===== src/rtl/regfile_wb_queue_if.sv =====
// Interface bundling the producer handshakes, register-file write port,
// forwarding lookups and occupancy of the write-back queue.
//
//   p0_*      pipeline producer (priority)   : valid/dest/data in, ready out
//   p1_*      multi-cycle producer           : valid/dest/data in, ready out
//   wb_stall  write port unavailable this cycle
//   rf_*      register-file write port (load/dest/data)
//   src_*     read-source lookups, hit_*/fwd_* forwarding results
//   count     occupied queue entries
//
// Modports: slave = the queue itself, master = whatever drives the producers
// and observes the write port.
interface regfile_wb_queue_if #(
  parameter int DEPTH = 4,
  parameter int XLEN  = 32
);
  localparam int CNT_W = $clog2(DEPTH) + 1;

  logic             p0_valid;
  logic             p0_ready;
  logic [4:0]       p0_dest;
  logic [XLEN-1:0]  p0_data;

  logic             p1_valid;
  logic             p1_ready;
  logic [4:0]       p1_dest;
  logic [XLEN-1:0]  p1_data;

  logic             wb_stall;
  logic             rf_load;
  logic [4:0]       rf_dest;
  logic [XLEN-1:0]  rf_data;

  logic [4:0]       src_a;
  logic [4:0]       src_b;
  logic             hit_a;
  logic [XLEN-1:0]  fwd_a;
  logic             hit_b;
  logic [XLEN-1:0]  fwd_b;

  logic [CNT_W-1:0] count;

  modport slave (
    input  p0_valid, p0_dest, p0_data,
    input  p1_valid, p1_dest, p1_data,
    input  wb_stall, src_a, src_b,
    output p0_ready, p1_ready,
    output rf_load, rf_dest, rf_data,
    output hit_a, fwd_a, hit_b, fwd_b,
    output count
  );

  modport master (
    output p0_valid, p0_dest, p0_data,
    output p1_valid, p1_dest, p1_data,
    output wb_stall, src_a, src_b,
    input  p0_ready, p1_ready,
    input  rf_load, rf_dest, rf_data,
    input  hit_a, fwd_a, hit_b, fwd_b,
    input  count
  );
endinterface


===== src/rtl/regfile_wb_queue.sv =====
// Write-side feeder for the 32x32 register file.
//
// Two producers (pipeline p0 with priority, multi-cycle unit p1) push
// {dest, data} results into a DEPTH-entry FIFO; one entry retires per cycle
// onto the register-file write port unless wb_stall holds it. Buffered values
// are forwarded combinationally to two read sources, youngest match winning.
//
// Ports:
//   clk  - clock, all state on the rising edge
//   rst  - asynchronous, active-low reset
//   bus  - regfile_wb_queue_if.slave (producers, write port, lookups, count)
module regfile_wb_queue #(
  parameter int DEPTH = 4,
  parameter int XLEN  = 32
) (
  input  logic              clk,
  input  logic              rst,
  regfile_wb_queue_if.slave bus
);
  localparam int PTR_W = $clog2(DEPTH);
  localparam int CNT_W = $clog2(DEPTH) + 1;
  localparam logic [CNT_W-1:0] DEPTH_C = CNT_W'(DEPTH);

  // Entries stay in registers rather than block RAM: forwarding compares
  // every slot against both read sources in the same cycle.
  logic [4:0]       dest_mem [DEPTH];
  logic [XLEN-1:0]  data_mem [DEPTH];
  logic [DEPTH-1:0] valid_reg;
  logic [PTR_W-1:0] rd_ptr_reg;
  logic [PTR_W-1:0] wr_ptr_reg;
  logic [CNT_W-1:0] count_reg;

  logic             not_full;
  logic             head_valid;
  logic             enq_fire;
  logic             enq_store;
  logic             deq_fire;
  logic [4:0]       enq_dest;
  logic [XLEN-1:0]  enq_data;

  logic [DEPTH-1:0] match_a;
  logic [DEPTH-1:0] match_b;
  logic             hit_a;
  logic             hit_b;
  logic [XLEN-1:0]  fwd_a;
  logic [XLEN-1:0]  fwd_b;

  // ---------------------------------------------------------------------
  // Enqueue side. Full blocks acceptance even if the head retires this
  // cycle, so ready never depends on wb_stall.
  // ---------------------------------------------------------------------
  assign not_full     = (count_reg < DEPTH_C);
  assign bus.p0_ready = not_full;
  assign bus.p1_ready = not_full && !bus.p0_valid;

  always_comb begin
    enq_dest = bus.p1_dest;
    enq_data = bus.p1_data;
    if (bus.p0_valid) begin
      enq_dest = bus.p0_dest;
      enq_data = bus.p0_data;
    end
  end

  assign enq_fire  = (bus.p0_valid || bus.p1_valid) && not_full;
  // Writes to x0 complete the handshake but are dropped here.
  assign enq_store = enq_fire && (enq_dest != 5'd0);

  // ---------------------------------------------------------------------
  // Dequeue side. An empty queue never retires, so an entry accepted into
  // an empty queue appears on the write port one cycle later at the earliest.
  // ---------------------------------------------------------------------
  assign head_valid  = (count_reg != '0);
  assign deq_fire    = head_valid && !bus.wb_stall;
  assign bus.rf_load = deq_fire;
  assign bus.rf_dest = head_valid ? dest_mem[rd_ptr_reg] : 5'd0;
  assign bus.rf_data = head_valid ? data_mem[rd_ptr_reg] : '0;
  assign bus.count   = count_reg;

  // ---------------------------------------------------------------------
  // State
  // ---------------------------------------------------------------------
  always_ff @(posedge clk or negedge rst) begin
    if (!rst) begin
      rd_ptr_reg <= '0;
      wr_ptr_reg <= '0;
      count_reg  <= '0;
    end else begin
      if (enq_store) wr_ptr_reg <= wr_ptr_reg + 1'b1;
      if (deq_fire)  rd_ptr_reg <= rd_ptr_reg + 1'b1;
      case ({enq_store, deq_fire})
        2'b10:   count_reg <= count_reg + 1'b1;
        2'b01:   count_reg <= count_reg - 1'b1;
        default: count_reg <= count_reg;
      endcase
    end
  end

  // Enqueue and dequeue never hit the same slot: that would need the queue
  // to be full (enqueue blocked) or empty (dequeue blocked).
  always_ff @(posedge clk or negedge rst) begin
    if (!rst) begin
      valid_reg <= '0;
    end else begin
      for (int i = 0; i < DEPTH; i++) begin
        if (enq_store && (wr_ptr_reg == PTR_W'(i))) begin
          valid_reg[i] <= 1'b1;
        end else if (deq_fire && (rd_ptr_reg == PTR_W'(i))) begin
          valid_reg[i] <= 1'b0;
        end
      end
    end
  end

  // Payload needs no reset: every read of it is qualified by count/valid.
  always_ff @(posedge clk) begin
    if (enq_store) begin
      dest_mem[wr_ptr_reg] <= enq_dest;
      data_mem[wr_ptr_reg] <= enq_data;
    end
  end

  // ---------------------------------------------------------------------
  // Forwarding. Per-slot match flags, then a walk from the head (oldest)
  // toward the tail so the last match seen is the youngest. The head still
  // matches in the cycle it is being written to the register file.
  // ---------------------------------------------------------------------
  genvar gi;
  generate
    for (gi = 0; gi < DEPTH; gi++) begin : g_match
      assign match_a[gi] = valid_reg[gi] && (bus.src_a != 5'd0) && (dest_mem[gi] == bus.src_a);
      assign match_b[gi] = valid_reg[gi] && (bus.src_b != 5'd0) && (dest_mem[gi] == bus.src_b);
    end
  endgenerate

  always_comb begin
    logic [PTR_W-1:0] idx;
    idx   = '0;
    hit_a = 1'b0;
    hit_b = 1'b0;
    fwd_a = '0;
    fwd_b = '0;
    for (int k = 0; k < DEPTH; k++) begin
      idx = rd_ptr_reg + PTR_W'(k);
      if (match_a[idx]) begin
        hit_a = 1'b1;
        fwd_a = data_mem[idx];
      end
      if (match_b[idx]) begin
        hit_b = 1'b1;
        fwd_b = data_mem[idx];
      end
    end
  end

  assign bus.hit_a = hit_a;
  assign bus.fwd_a = fwd_a;
  assign bus.hit_b = hit_b;
  assign bus.fwd_b = fwd_b;

endmodule

===== src/flat_wrapper.sv =====
// flat-port wrapper written by rule: the top's interface ports become plain ports
module regfile_wb_queue_flat 
#(
  parameter int DEPTH = 4,
  parameter int XLEN  = 32
)
  (clk, rst, bus_p0_valid, bus_p0_dest, bus_p0_data, bus_p1_valid, bus_p1_dest, bus_p1_data, bus_wb_stall, bus_src_a, bus_src_b, bus_p0_ready, bus_p1_ready, bus_rf_load, bus_rf_dest, bus_rf_data, bus_hit_a, bus_fwd_a, bus_hit_b, bus_fwd_b, bus_count);
  regfile_wb_queue_if #(.DEPTH(DEPTH), .XLEN(XLEN)) bus_i ();
  input  logic clk;
  input  logic rst;
  input wire logic [$bits(bus_i.p0_valid)-1:0] bus_p0_valid;
  input wire logic [$bits(bus_i.p0_dest)-1:0] bus_p0_dest;
  input wire logic [$bits(bus_i.p0_data)-1:0] bus_p0_data;
  input wire logic [$bits(bus_i.p1_valid)-1:0] bus_p1_valid;
  input wire logic [$bits(bus_i.p1_dest)-1:0] bus_p1_dest;
  input wire logic [$bits(bus_i.p1_data)-1:0] bus_p1_data;
  input wire logic [$bits(bus_i.wb_stall)-1:0] bus_wb_stall;
  input wire logic [$bits(bus_i.src_a)-1:0] bus_src_a;
  input wire logic [$bits(bus_i.src_b)-1:0] bus_src_b;
  output wire logic [$bits(bus_i.p0_ready)-1:0] bus_p0_ready;
  output wire logic [$bits(bus_i.p1_ready)-1:0] bus_p1_ready;
  output wire logic [$bits(bus_i.rf_load)-1:0] bus_rf_load;
  output wire logic [$bits(bus_i.rf_dest)-1:0] bus_rf_dest;
  output wire logic [$bits(bus_i.rf_data)-1:0] bus_rf_data;
  output wire logic [$bits(bus_i.hit_a)-1:0] bus_hit_a;
  output wire logic [$bits(bus_i.fwd_a)-1:0] bus_fwd_a;
  output wire logic [$bits(bus_i.hit_b)-1:0] bus_hit_b;
  output wire logic [$bits(bus_i.fwd_b)-1:0] bus_fwd_b;
  output wire logic [$bits(bus_i.count)-1:0] bus_count;
  assign bus_i.p0_valid = bus_p0_valid;
  assign bus_i.p0_dest = bus_p0_dest;
  assign bus_i.p0_data = bus_p0_data;
  assign bus_i.p1_valid = bus_p1_valid;
  assign bus_i.p1_dest = bus_p1_dest;
  assign bus_i.p1_data = bus_p1_data;
  assign bus_i.wb_stall = bus_wb_stall;
  assign bus_i.src_a = bus_src_a;
  assign bus_i.src_b = bus_src_b;
  assign bus_p0_ready = bus_i.p0_ready;
  assign bus_p1_ready = bus_i.p1_ready;
  assign bus_rf_load = bus_i.rf_load;
  assign bus_rf_dest = bus_i.rf_dest;
  assign bus_rf_data = bus_i.rf_data;
  assign bus_hit_a = bus_i.hit_a;
  assign bus_fwd_a = bus_i.fwd_a;
  assign bus_hit_b = bus_i.hit_b;
  assign bus_fwd_b = bus_i.fwd_b;
  assign bus_count = bus_i.count;
  regfile_wb_queue #(.DEPTH(DEPTH), .XLEN(XLEN)) u_core (.clk(clk), .rst(rst), .bus(bus_i));
endmodule

===== config.mk =====
export PLATFORM = ihp-sg13g2
export DESIGN_NAME = regfile_wb_queue_flat
export DESIGN_NICKNAME = d
export VERILOG_FILES = /design/src/rtl/regfile_wb_queue_if.sv /design/src/rtl/regfile_wb_queue.sv /design/src/flat_wrapper.sv
export SDC_FILE = /design/constraint.sdc
export NUM_CORES = 1
export LEC_CHECK = 0
export ABC_AREA = 1
export BUFFER_PORTS_ARGS = -buffer_cell sg13g2_buf_4
export CAP_MARGIN = 20
export CELL_PAD_IN_SITES_DETAIL_PLACEMENT = 2
export CELL_PAD_IN_SITES_GLOBAL_PLACEMENT = 2
export CORE_MARGIN = 20
export CORE_UTILIZATION = 33
export DETAILED_ROUTE_END_ITERATION = 16
export PLACE_DENSITY = 0.87
export SETUP_SLACK_MARGIN = 0.15
export SYNTH_ARGS = -nofsm -noshare
export SYNTH_HDL_FRONTEND = slang
export SYNTH_SLANG_ARGS = --single-unit

===== constraint.sdc =====
create_clock -name clk -period 2.03 [get_ports clk]
set_clock_uncertainty 0.15 [all_clocks]
set_input_delay 0.406 -clock clk [delete_from_list [all_inputs] [get_ports clk]]
set_output_delay 0.406 -clock clk [all_outputs]
set_load 0.02 [all_outputs]

* Word level (Yosys, flattened, before mapping)
Memories as Yosys holds them, arrays and structs flattened.
Cells that the tools add are included.
** Word-level totals
- Register bits after elaboration :: 11
- Memory bits (writable) :: 148
- Bits of input ports :: 89
- Output and inout bits :: 109
- Memories :: 2
** Memory list
- u_core.data_mem :: depth 4, bits a word 32, rd ports 4, clocked after Yosys merged registers in 0, wr ports 1, line regfile_wb_queue.sv:27 : logic [XLEN-1:0] data_mem [DEPTH];
- u_core.dest_mem :: depth 4, bits a word 5, rd ports 5, clocked after Yosys merged registers in 0, wr ports 1, line regfile_wb_queue.sv:26 : logic [4:0] dest_mem [DEPTH];
** Cells by class
- Add/sub/neg operators :: 6
- $lt $le $gt $ge :: 5
- Equality and inequality tests :: 16
- Muxes and demuxes :: 47
- Reductions and logical operators :: 42
** Operator list (count)
- 32-bit 2-to-1 mux :: 10
- 5-bit equality test :: 8
- 1-bit logical AND :: 28
- 1-bit 2-to-1 mux :: 26
- 1-bit binary-select mux with 2-bit select :: 8
- 5-bit nonzero test :: 3
- 2-bit by 3-bit less-than comparator with 1-bit output (second input constant) :: 4
- 2-bit equality test (second input constant) :: 5
- 5-bit 2-to-1 mux :: 2
- 2-bit nonzero test :: 5
- 2-bit by 1-bit equality test with 1-bit output (second input constant) :: 3
- 3-bit one-hot mux with 2 select lines :: 1
- 2-bit by 1-bit adder with 2-bit output (second input constant) :: 2
- 2-bit adder (second input constant) :: 2
- 2-bit logical NOT :: 2
- 3-bit by 1-bit adder with 3-bit output (second input constant) :: 1
- 3-bit less-than comparator (second input constant) :: 1
- 3-bit nonzero test :: 1
- 3-bit by 1-bit subtractor with 3-bit output (second input constant) :: 1
- 1-bit logical NOT :: 2
- 1-bit logical OR :: 1

* Longest topological paths before layout
Gate-level depths: netlist of run 1.
- Depth in word-level cells :: 9
- Gate-level depth with buffers :: 18
- Gate-level depth less buffers :: 15

* Worst setup path after synthesis of run 1
Ideal clock, no wire load.
- Path type :: input to output
- Start :: input bus_src_b[4]
- End :: output bus_fwd_b[27]
- Arrival time :: 1.530 ns
- Required time :: 1.474 ns
- Setup slack :: -0.056 ns
- Stages on the path :: 15
- Cells stage by stage :: buf_8 > nor2_2 > nor2b_2 > nor2_2 > nand3_1 > nand3_1 > buf_4 > nand2_2 > buf_8 > nand2_2 > buf_16 > buf_16 > o21ai_1 > nand2_2 > nand2_2
** Between the ends
- Cells in the longest elaborated chain, start to end :: 9
- Elaborated cells between the ends (all ways) :: 25
** RTL lines
- start, declared :: line flat_wrapper.sv:19 : input wire logic [$bits(bus_i.src_b)-1:0] bus_src_b;
- 5-bit nonzero test :: line regfile_wb_queue.sv:132 : assign match_b[gi] = valid_reg[gi] && (bus.src_b != 5'd0) && (dest_mem[gi] == bus.src_b);
- 1-bit logical AND (2 in series) :: line regfile_wb_queue.sv:132
- 1-bit binary-select mux with 2-bit select :: line regfile_wb_queue.sv:149 : if (match_b[idx]) begin
- 1-bit 2-to-1 mux (implied by the code) :: line regfile_wb_queue.sv:149
- 32-bit 2-to-1 mux (3 in series) :: line regfile_wb_queue.sv:149
- 32-bit 2-to-1 mux (*) :: line regfile_wb_queue.sv:149
- end, declared :: line flat_wrapper.sv:28 : output wire logic [$bits(bus_i.fwd_b)-1:0] bus_fwd_b;
Mark *: on every way between the ends. The rest lies on a longest branch, timed or not. The select of a mux whose other input is x is not followed.

==> key figures, run 1 <==
Run status
  • Outcome: finished, violations left
  • Failing checks: fanout limit, setup timing

Synth
  • Syn Area/Cell: approximately 12 µm²
  • Synth area leaders: dfrbpq_1 (30%), nand2_1 (15%), o21ai_1 (12%), nor2_1 (5.9%), a21oi_1 (5.8%)
  • Share of the synthesized area in the top cell type: 0.3027
  • Seq/Total Area, Yosys: 0.3027
  • Top FF cell, synth: dfrbpq_1
  • Ys Warns: 1
  • Number of distinct library cells after synthesis: 33
  • Syn Inst Count: 2116
  • Synthesized area: about 26000 µm²
  • Synth Register Bits: 159
  • Most common cell in the synthesized netlist: nand2_1
  • Cell taking the most area after synthesis: dfrbpq_1
  • Synth cell count leaders: nand2_1 (522), o21ai_1 (330), inv_1 (215)

Global routing
  • Antenna violations before repair: 1
  • Gr ovfl total: 0
  • Number of global-route vias before repair: 19790
  • Global-route wire length before repair: 181200 µm
  • Tot GR Track Use: 0.1607
  • Largest net degree at the start of global routing: 17

Worst setup path
  • Critical Path Sink Type: output pin
  • Max Fanout on Critical Path: 7
  • CP Class: flip-flop to output pin
  • Reg2Reg Depth: 9
  • Cell count along the critical path: 18
  • CP peak stage delay: 0.22 ns
  • Setup slack, reg-to-reg: 0.39 ns
  • Top Family by Delay on Critical Path: simple AND/OR/NAND/NOR gates
  • Critical Path Start: u_core.dest_mem[0][1]$_DFFE_PP_
  • Worst EP arrival: 2.20 ns
  • Crit Reg-Reg Startpoint: u_core.bus.count[2]$_DFFE_PN0P_
  • Worst EP required: 1.47 ns
  • CP Cell Sequence: buf_1, buf_8, xnor2_1, nand2_2, nor2_2, nand2_2, buf_4, nand2_2, nand2_2, nand2_2, nand2_2, buf_8, buf_8, nand3b_1, nand2_1, nand2_2, nand2_2, buf_8
  • Setup crit start kind: flip-flop
  • Slowest stage cell, crit path: dfrbpq_2
  • Most frequent CP cell: nand2_2
  • Reg-to-reg endpoint: u_core.data_mem[3][28]$_DFFE_PP_
  • Crit path to: bus_fwd_a[17]
  • WP buf/inv: 6

Timing
  • Post-layout min period: 2.752 ns
  • Final hold vios: 0
  • Tcrit/Tclk final: 1.355
  • Setup violators final: between 90 and 100
  • Transition time of the tightest slew-check pin: 0.3682 ns
  • Fin worst setup slack: -0.7216 ns
  • Max-fanout violation count: 1
  • Max_slew headroom: 0.8531
  • Fmax: 363.4 MHz
  • Slew Viols, Final: 0
  • Unrepaired setup endpoints after global routing: yes

CTS
  • H-tree depth: 5
  • Clk Latency, worst-skew pair: about 0.31 ns
  • Root Buffer: buf_16
  • CTS tree: built
  • CTS sink count: around 160
  • Number of buffers created by CTS: 49
  • Buffer depth of the longest clock path: 3
  • CTS Hold Bufs: 0
  • Clock transition at path regs: around 0.020 ns

Floorplanning
  • Core Area: 76950 µm²
  • Initial Utilization: 0.3344
  • Chip Height: 319.2 µm
  • Die X: 319.2 µm
  • Rows: 73
  • Io pins: just under 200
  • DIE AREA: slightly above 100000 µm²
  • Tap Count: 0

Job
  • Max_cap viols: 0

Placement
  • Hpwl dp: between 70000 and 80000 µm
  • Placed Instances: ~2800
  • GPL Wtd Cong: 0.5276
  • Count of input and output buffers: 197

Routing
  • Starting DRC count in detailed routing: roughly 2300
  • Drt first pass iters: 6
  • Final WL: 143000 µm
  • Metal3 Routed Length: 52390 µm
  • Metal2 WL: about 70000 µm
  • Metal4 Routed Length: around 20000 µm
  • Drt wl/cell: 48.06 µm
  • Vias/cell: approximately 7.0
  • Routed via count: 20840
  • Drc violations: 0
  • DRT antenna net count: 0

Layout
  • Filler Cells Inserted: 4955
  • Final #Nets: 3066
  • Max FFs per register: 128
  • # diodes: 0
  • Cell Count, Final, Fillers Out: approximately 3000
  • Share of cells above drive strength 1: 0.3320
  • Synth-to-Final Area Change: 54.58%

Worst hold path
  • HP Class: input port to flip-flop
worst min-delay path, cell delays in order:
cell and delay [ns]:
buf_4 0.06, nand2_1 0.04, nand2_1 0.04
area by class of cell:
cell class | instances | area (µm²) | area share
multi-input combinational | 1547 | 15060 | 0.3786
inverter | 231 | 1415 | 0.03558
sequential | 159 | 7833 | 0.1969
clock buffer | 49 | 2223 | 0.05588
timing repair buffer | 841 | 12170 | 0.3059
clock inverter | 1 | 5.443 | 0.0001368
tie | 148 | 1074 | 0.02700
metal layers:
metal | track usage | share of wire
Metal2 | 0.4296 | 0.50
Metal3 | 0.2084 | 0.37
Metal4 | 0.03206 | 0.14
Metal5 | 0 | 0.00061
worst min path at each step:
stage | from | endpoint | depth (start not counted)
after floorplan | u_core.valid_reg[3]$_DFFE_PN0P_ | u_core.valid_reg[3]$_DFFE_PN0P_ | 2
after global routing | rst | u_core.bus.count[2]$_DFFE_PN0P_ | 1
final | bus_wb_stall | u_core.bus.count[2]$_DFFE_PN0P_ | 3
after global placement | u_core.valid_reg[3]$_DFFE_PN0P_ | u_core.valid_reg[3]$_DFFE_PN0P_ | 2
after CTS | bus_wb_stall | u_core.bus.count[2]$_DFFE_PN0P_ | 3
after detailed placement | u_core.data_mem[1][7]$_DFFE_PP_ | u_core.data_mem[1][7]$_DFFE_PP_ | 2
layout by cell type, fill, tap and decap left out, types with 2 or more instances in the layout:
cell type	count
nand2_1	380
buf_1	358
o21ai_1	330
inv_1	197
nand2_2	197
buf_8	181
tiehi	148
buf_4	144
dfrbpq_1	135
nor2_1	124
buf_2	109
a21oi_1	98
buf_16	98
nor2_2	96
mux2_1	69
a21oi_2	68
nand3_1	44
nor2b_2	29
a21o_1	27
dfrbpq_2	24
xnor2_1	21
inv_2	19
nor2b_1	18
inv_4	11
nand2b_1	11
a22oi_1	10
nand3b_1	7
inv_8	5
nor3_1	4
nor3_2	3
a21o_2	2
and2_1	2
nand4_1	2
or2_1	2
through the flow:
| step | TNS, ns | cell area [µm²] | utilization | hold slack, ns | setup slack, ns |
|---|---|---|---|---|---|
| 3_3_place_gp | -16.84 | 32330 | 0.4201 | 0.1374 | -0.3403 |
| 6_report | -46.57 | 39780 | 0.5169 | 0.1278 | -0.7216 |
| 2_1_floorplan | -0.5790 | 27530 | - | 0.1234 | -0.02951 |
| 3_5_place_dp | -25.01 | 32330 | 0.4201 | 0.1556 | -0.4585 |
| 5_1_grt | -57.09 | 39780 | 0.5169 | 0.09116 | -0.8036 |
| 4_1_cts | -30.95 | 38130 | 0.4955 | 0.05436 | -0.4702 |
timing repair:
action                     CTS  global route
setup endpoints to repair  103           108
setup buffers               84            62
pin swaps                  130           103
resized for setup          437           189
cell families after synthesis:
family | synth area share
AOI/OAI and AO/OA | 0.1936
xor gates and xnor gates | 0.01241
buffers and inverters | 0.1614
DFF | 0.3027
muxes | 0.04865
other | 0.0002821
and+or+nand+nor | 0.2809
Power of run 1 is not shown: default switching activity piles up to over one toggle a cycle in this logic, so the estimate is an artifact.
==> run 2: changes to the inputs <==
CELL_PAD_IN_SITES_DETAIL_PLACEMENT = 0   (was 2)
CORE_ASPECT_RATIO = 1.2   (was unset)
CORE_MARGIN = 25   (was 20)
==> run 2 against run 1 <==
Net effect: count of clock-buffer cells in the layout is the same; critical path type unchanged; via count shrank 27%; critical endpoint is now bus_fwd_b[21]; non-clock buffer count shrank 76; the run still ends with fanout limit, setup timing unresolved; die area grew 6.5%; global-route usage shrank 7.8 points; utilization shrank 0.92 points; critical path depth shrank 3.
==> key figures, run 2 (same netlist as run 1, synthesis figures left out) <==
Run status
  • Outcome: finished, violations left
  • Failing checks: fanout limit, setup timing

Timing
  • Max-fanout violation count: 1 (unchanged)
  • Unrepaired setup endpoints after global routing: yes
  • Setup violators final: 85 (-12%)
  • TNS Setup: -19.05 ns (+27.52 ns)
  • Final hold vios: 0 (unchanged)
  • Transition time of the tightest slew-check pin: 0.2712 ns (-0.09708 ns)
  • Fmax: 422.1 MHz (+16%)
  • Tcrit/Tclk final: 1.167 (-0.1884)
  • Max_slew headroom: 0.8919 (+0.03872)
  • Fin worst setup slack: -0.3390 ns (+0.3825 ns)
  • Post-layout min period: 2.369 ns (-0.3825 ns)
  • Slew Viols, Final: 0 (unchanged)

Floorplanning
  • DIE AREA: 108500 µm² (+6.5%)
  • Die X: 304.9 µm (-4.5%)
  • Tap Count: 0 (unchanged)
  • Io pins: 198 (unchanged)
  • Chip Height: 355.9 µm (+11%)
  • Initial Utilization: 0.3345 (about the same)
  • Core Area: 76930 µm² (about the same)
  • Rows: 80 (+9.6%)

Layout
  • # diodes: 0 (unchanged)
  • Filler Cells Inserted: 4572 (-7.7%)
  • Final #Nets: 2990 (-2.5%)
  • Most frequent cells in the layout: nand2_1 (417), o21ai_1 (330), buf_1 (317), inv_1 (208), buf_8 (192)
  • Max FFs per register: 128 (unchanged)
  • Commonest non-fill, non-tap cell in the layout: nand2_1
  • Share of cells above drive strength 1: 0.3038 (-0.02820)
  • Synth-to-Final Area Change: 51.78%
  • Cell Count, Final, Fillers Out: 2900 (-2.6%)

Placement
  • Placed Instances: 2752 (-1.0%)
  • GPL Wtd Cong: 0.5316 (+0.76%)
  • Count of input and output buffers: 197 (unchanged)
  • Hpwl dp: 58070 µm (-23%)

Global routing
  • Tot GR Track Use: 0.08286 (-0.07783)
  • Gr ovfl total: 0 (unchanged)
  • Global-route wire length before repair: 105000 µm (-42%)
  • Antenna violations before repair: 0 (-1)
  • Number of global-route vias before repair: 15650 (-21%)
  • Largest net degree at the start of global routing: 17 (unchanged)

Worst setup path
  • Max Fanout on Critical Path: 8 (+1)
  • Critical Path Sink Type: output pin
  • Reg2Reg Depth: 9 (unchanged)
  • Setup crit start kind: flip-flop
  • Setup slack, reg-to-reg: 0.53 ns (+0.14 ns)
  • Most frequent CP cell: nand2_2
  • Worst EP arrival: 1.81 ns (-0.39 ns)
  • Slowest stage cell, crit path: dfrbpq_1
  • CP Class: flip-flop to output pin
  • Worst EP required: 1.47 ns (about the same)
  • CP Cell Sequence: inv_1, a21oi_1, nand2_1, nor2_2, nand2_1, nand2_2, nand3_1, nand2_2, nand2_2, buf_8, buf_16, o21ai_1, nand2_1, nand2_2, buf_8
  • CP peak stage delay: 0.16 ns (-0.06 ns)

Routing
  • Final WL: 70520 µm (-51%)
  • Routed via count: 15180 (-27%)
  • Drt first pass iters: 5 (-1)
  • Drc violations: 0 (unchanged)
  • DRT antenna net count: 0 (unchanged)
  • Vias/cell: 5.233 (-25%)
  • Drt wl/cell: 24.32 µm (-49%)
  • Starting DRC count in detailed routing: 683 (-71%)

Worst hold path
  • Worst hold stages: 3 (unchanged)
  • HP Class: input port to flip-flop

CTS
  • CTS tree: built
  • H-tree depth: 5 (unchanged)
  • CTS sink count: 159 (unchanged)
  • Number of buffers created by CTS: 49 (unchanged)
  • Clock transition at path regs: 0.02 ns (about the same)
  • Buffer depth of the longest clock path: 3 (unchanged)
  • Root Buffer: buf_16
  • Clk Latency, worst-skew pair: 0.29 ns (-0.02 ns)

Job
  • Max_cap viols: 0 (unchanged)
[run 2: layout make-up]
cell class,instances,area [µm²],area share
multi-input combinational,1547,14880,0.3809
timing repair buffer,765,11630,0.2978
sequential,159,7826,0.2004
clock buffer,49,2223,0.05691
inverter,231,1421,0.03638
tie,148,1074,0.02750
clock inverter,1,5.443,0.0001394
[run 2: through the flow]
| step | instance area, µm² | utilization | setup slack, ns | hold WS (ns) |
|---|---|---|---|---|
| after floorplan | 27530 | - | -0.02951 | 0.1234 |
| after global placement | 31980 | 0.4158 | -0.3098 | 0.1401 |
| after detailed placement | 32010 | 0.4160 | -0.3609 | 0.1493 |
| after CTS | 37350 | 0.4855 | -0.2950 | 0.1189 |
| after global routing | 39060 | 0.5077 | -0.4595 | 0.1295 |
| final | 39060 | 0.5077 | -0.3390 | 0.1483 |
[run 2: routing by layer]
| layer | routed length, µm | up-vias | GRT usage |
|---|---|---|---|
| Metal2 | 33070 | 6600 | 0.1749 |
| Metal3 | 35630 | 312 | 0.1562 |
| Metal5 | 38 | - | 0 |
| Metal1 | - | 8260 | - |
| Metal4 | 1783 | 4 | 0.001371 |
[run 2: timing repair]
action	4_1_cts	5_1_grt
setup endpoints to repair	103	104
hold buffers	0	0
resized for setup	349	206
setup buffers	60	39
pin swaps	130	118
[run 2: worst paths after layout]
check                                                 start                          endpoint
hold reg to reg            u_core.data_mem[1][21]$_DFFE_PP_  u_core.data_mem[1][21]$_DFFE_PP_
setup / recovery            u_core.valid_reg[1]$_DFFE_PN0P_                     bus_fwd_b[21]
setup reg to reg            u_core.bus.count[2]$_DFFE_PN0P_  u_core.data_mem[1][21]$_DFFE_PP_
hold / removal                                 bus_wb_stall   u_core.bus.count[2]$_DFFE_PN0P_
min in group asynchronous                               rst   u_core.bus.count[2]$_DFFE_PN0P_
max in group asynchronous                               rst   u_core.valid_reg[0]$_DFFE_PN0P_
[run 2: critical path: cells and delay by family, from the launching register on]
kind | cells | cell delay [ns]
flip-flops | 1 | 0.16
AO/OA/AOI/OAI | 2 | 0.20
AND/OR/NAND/NOR | 9 | 0.78
buffers and inverters | 4 | 0.36
Power of run 2 is left out for the same reason.
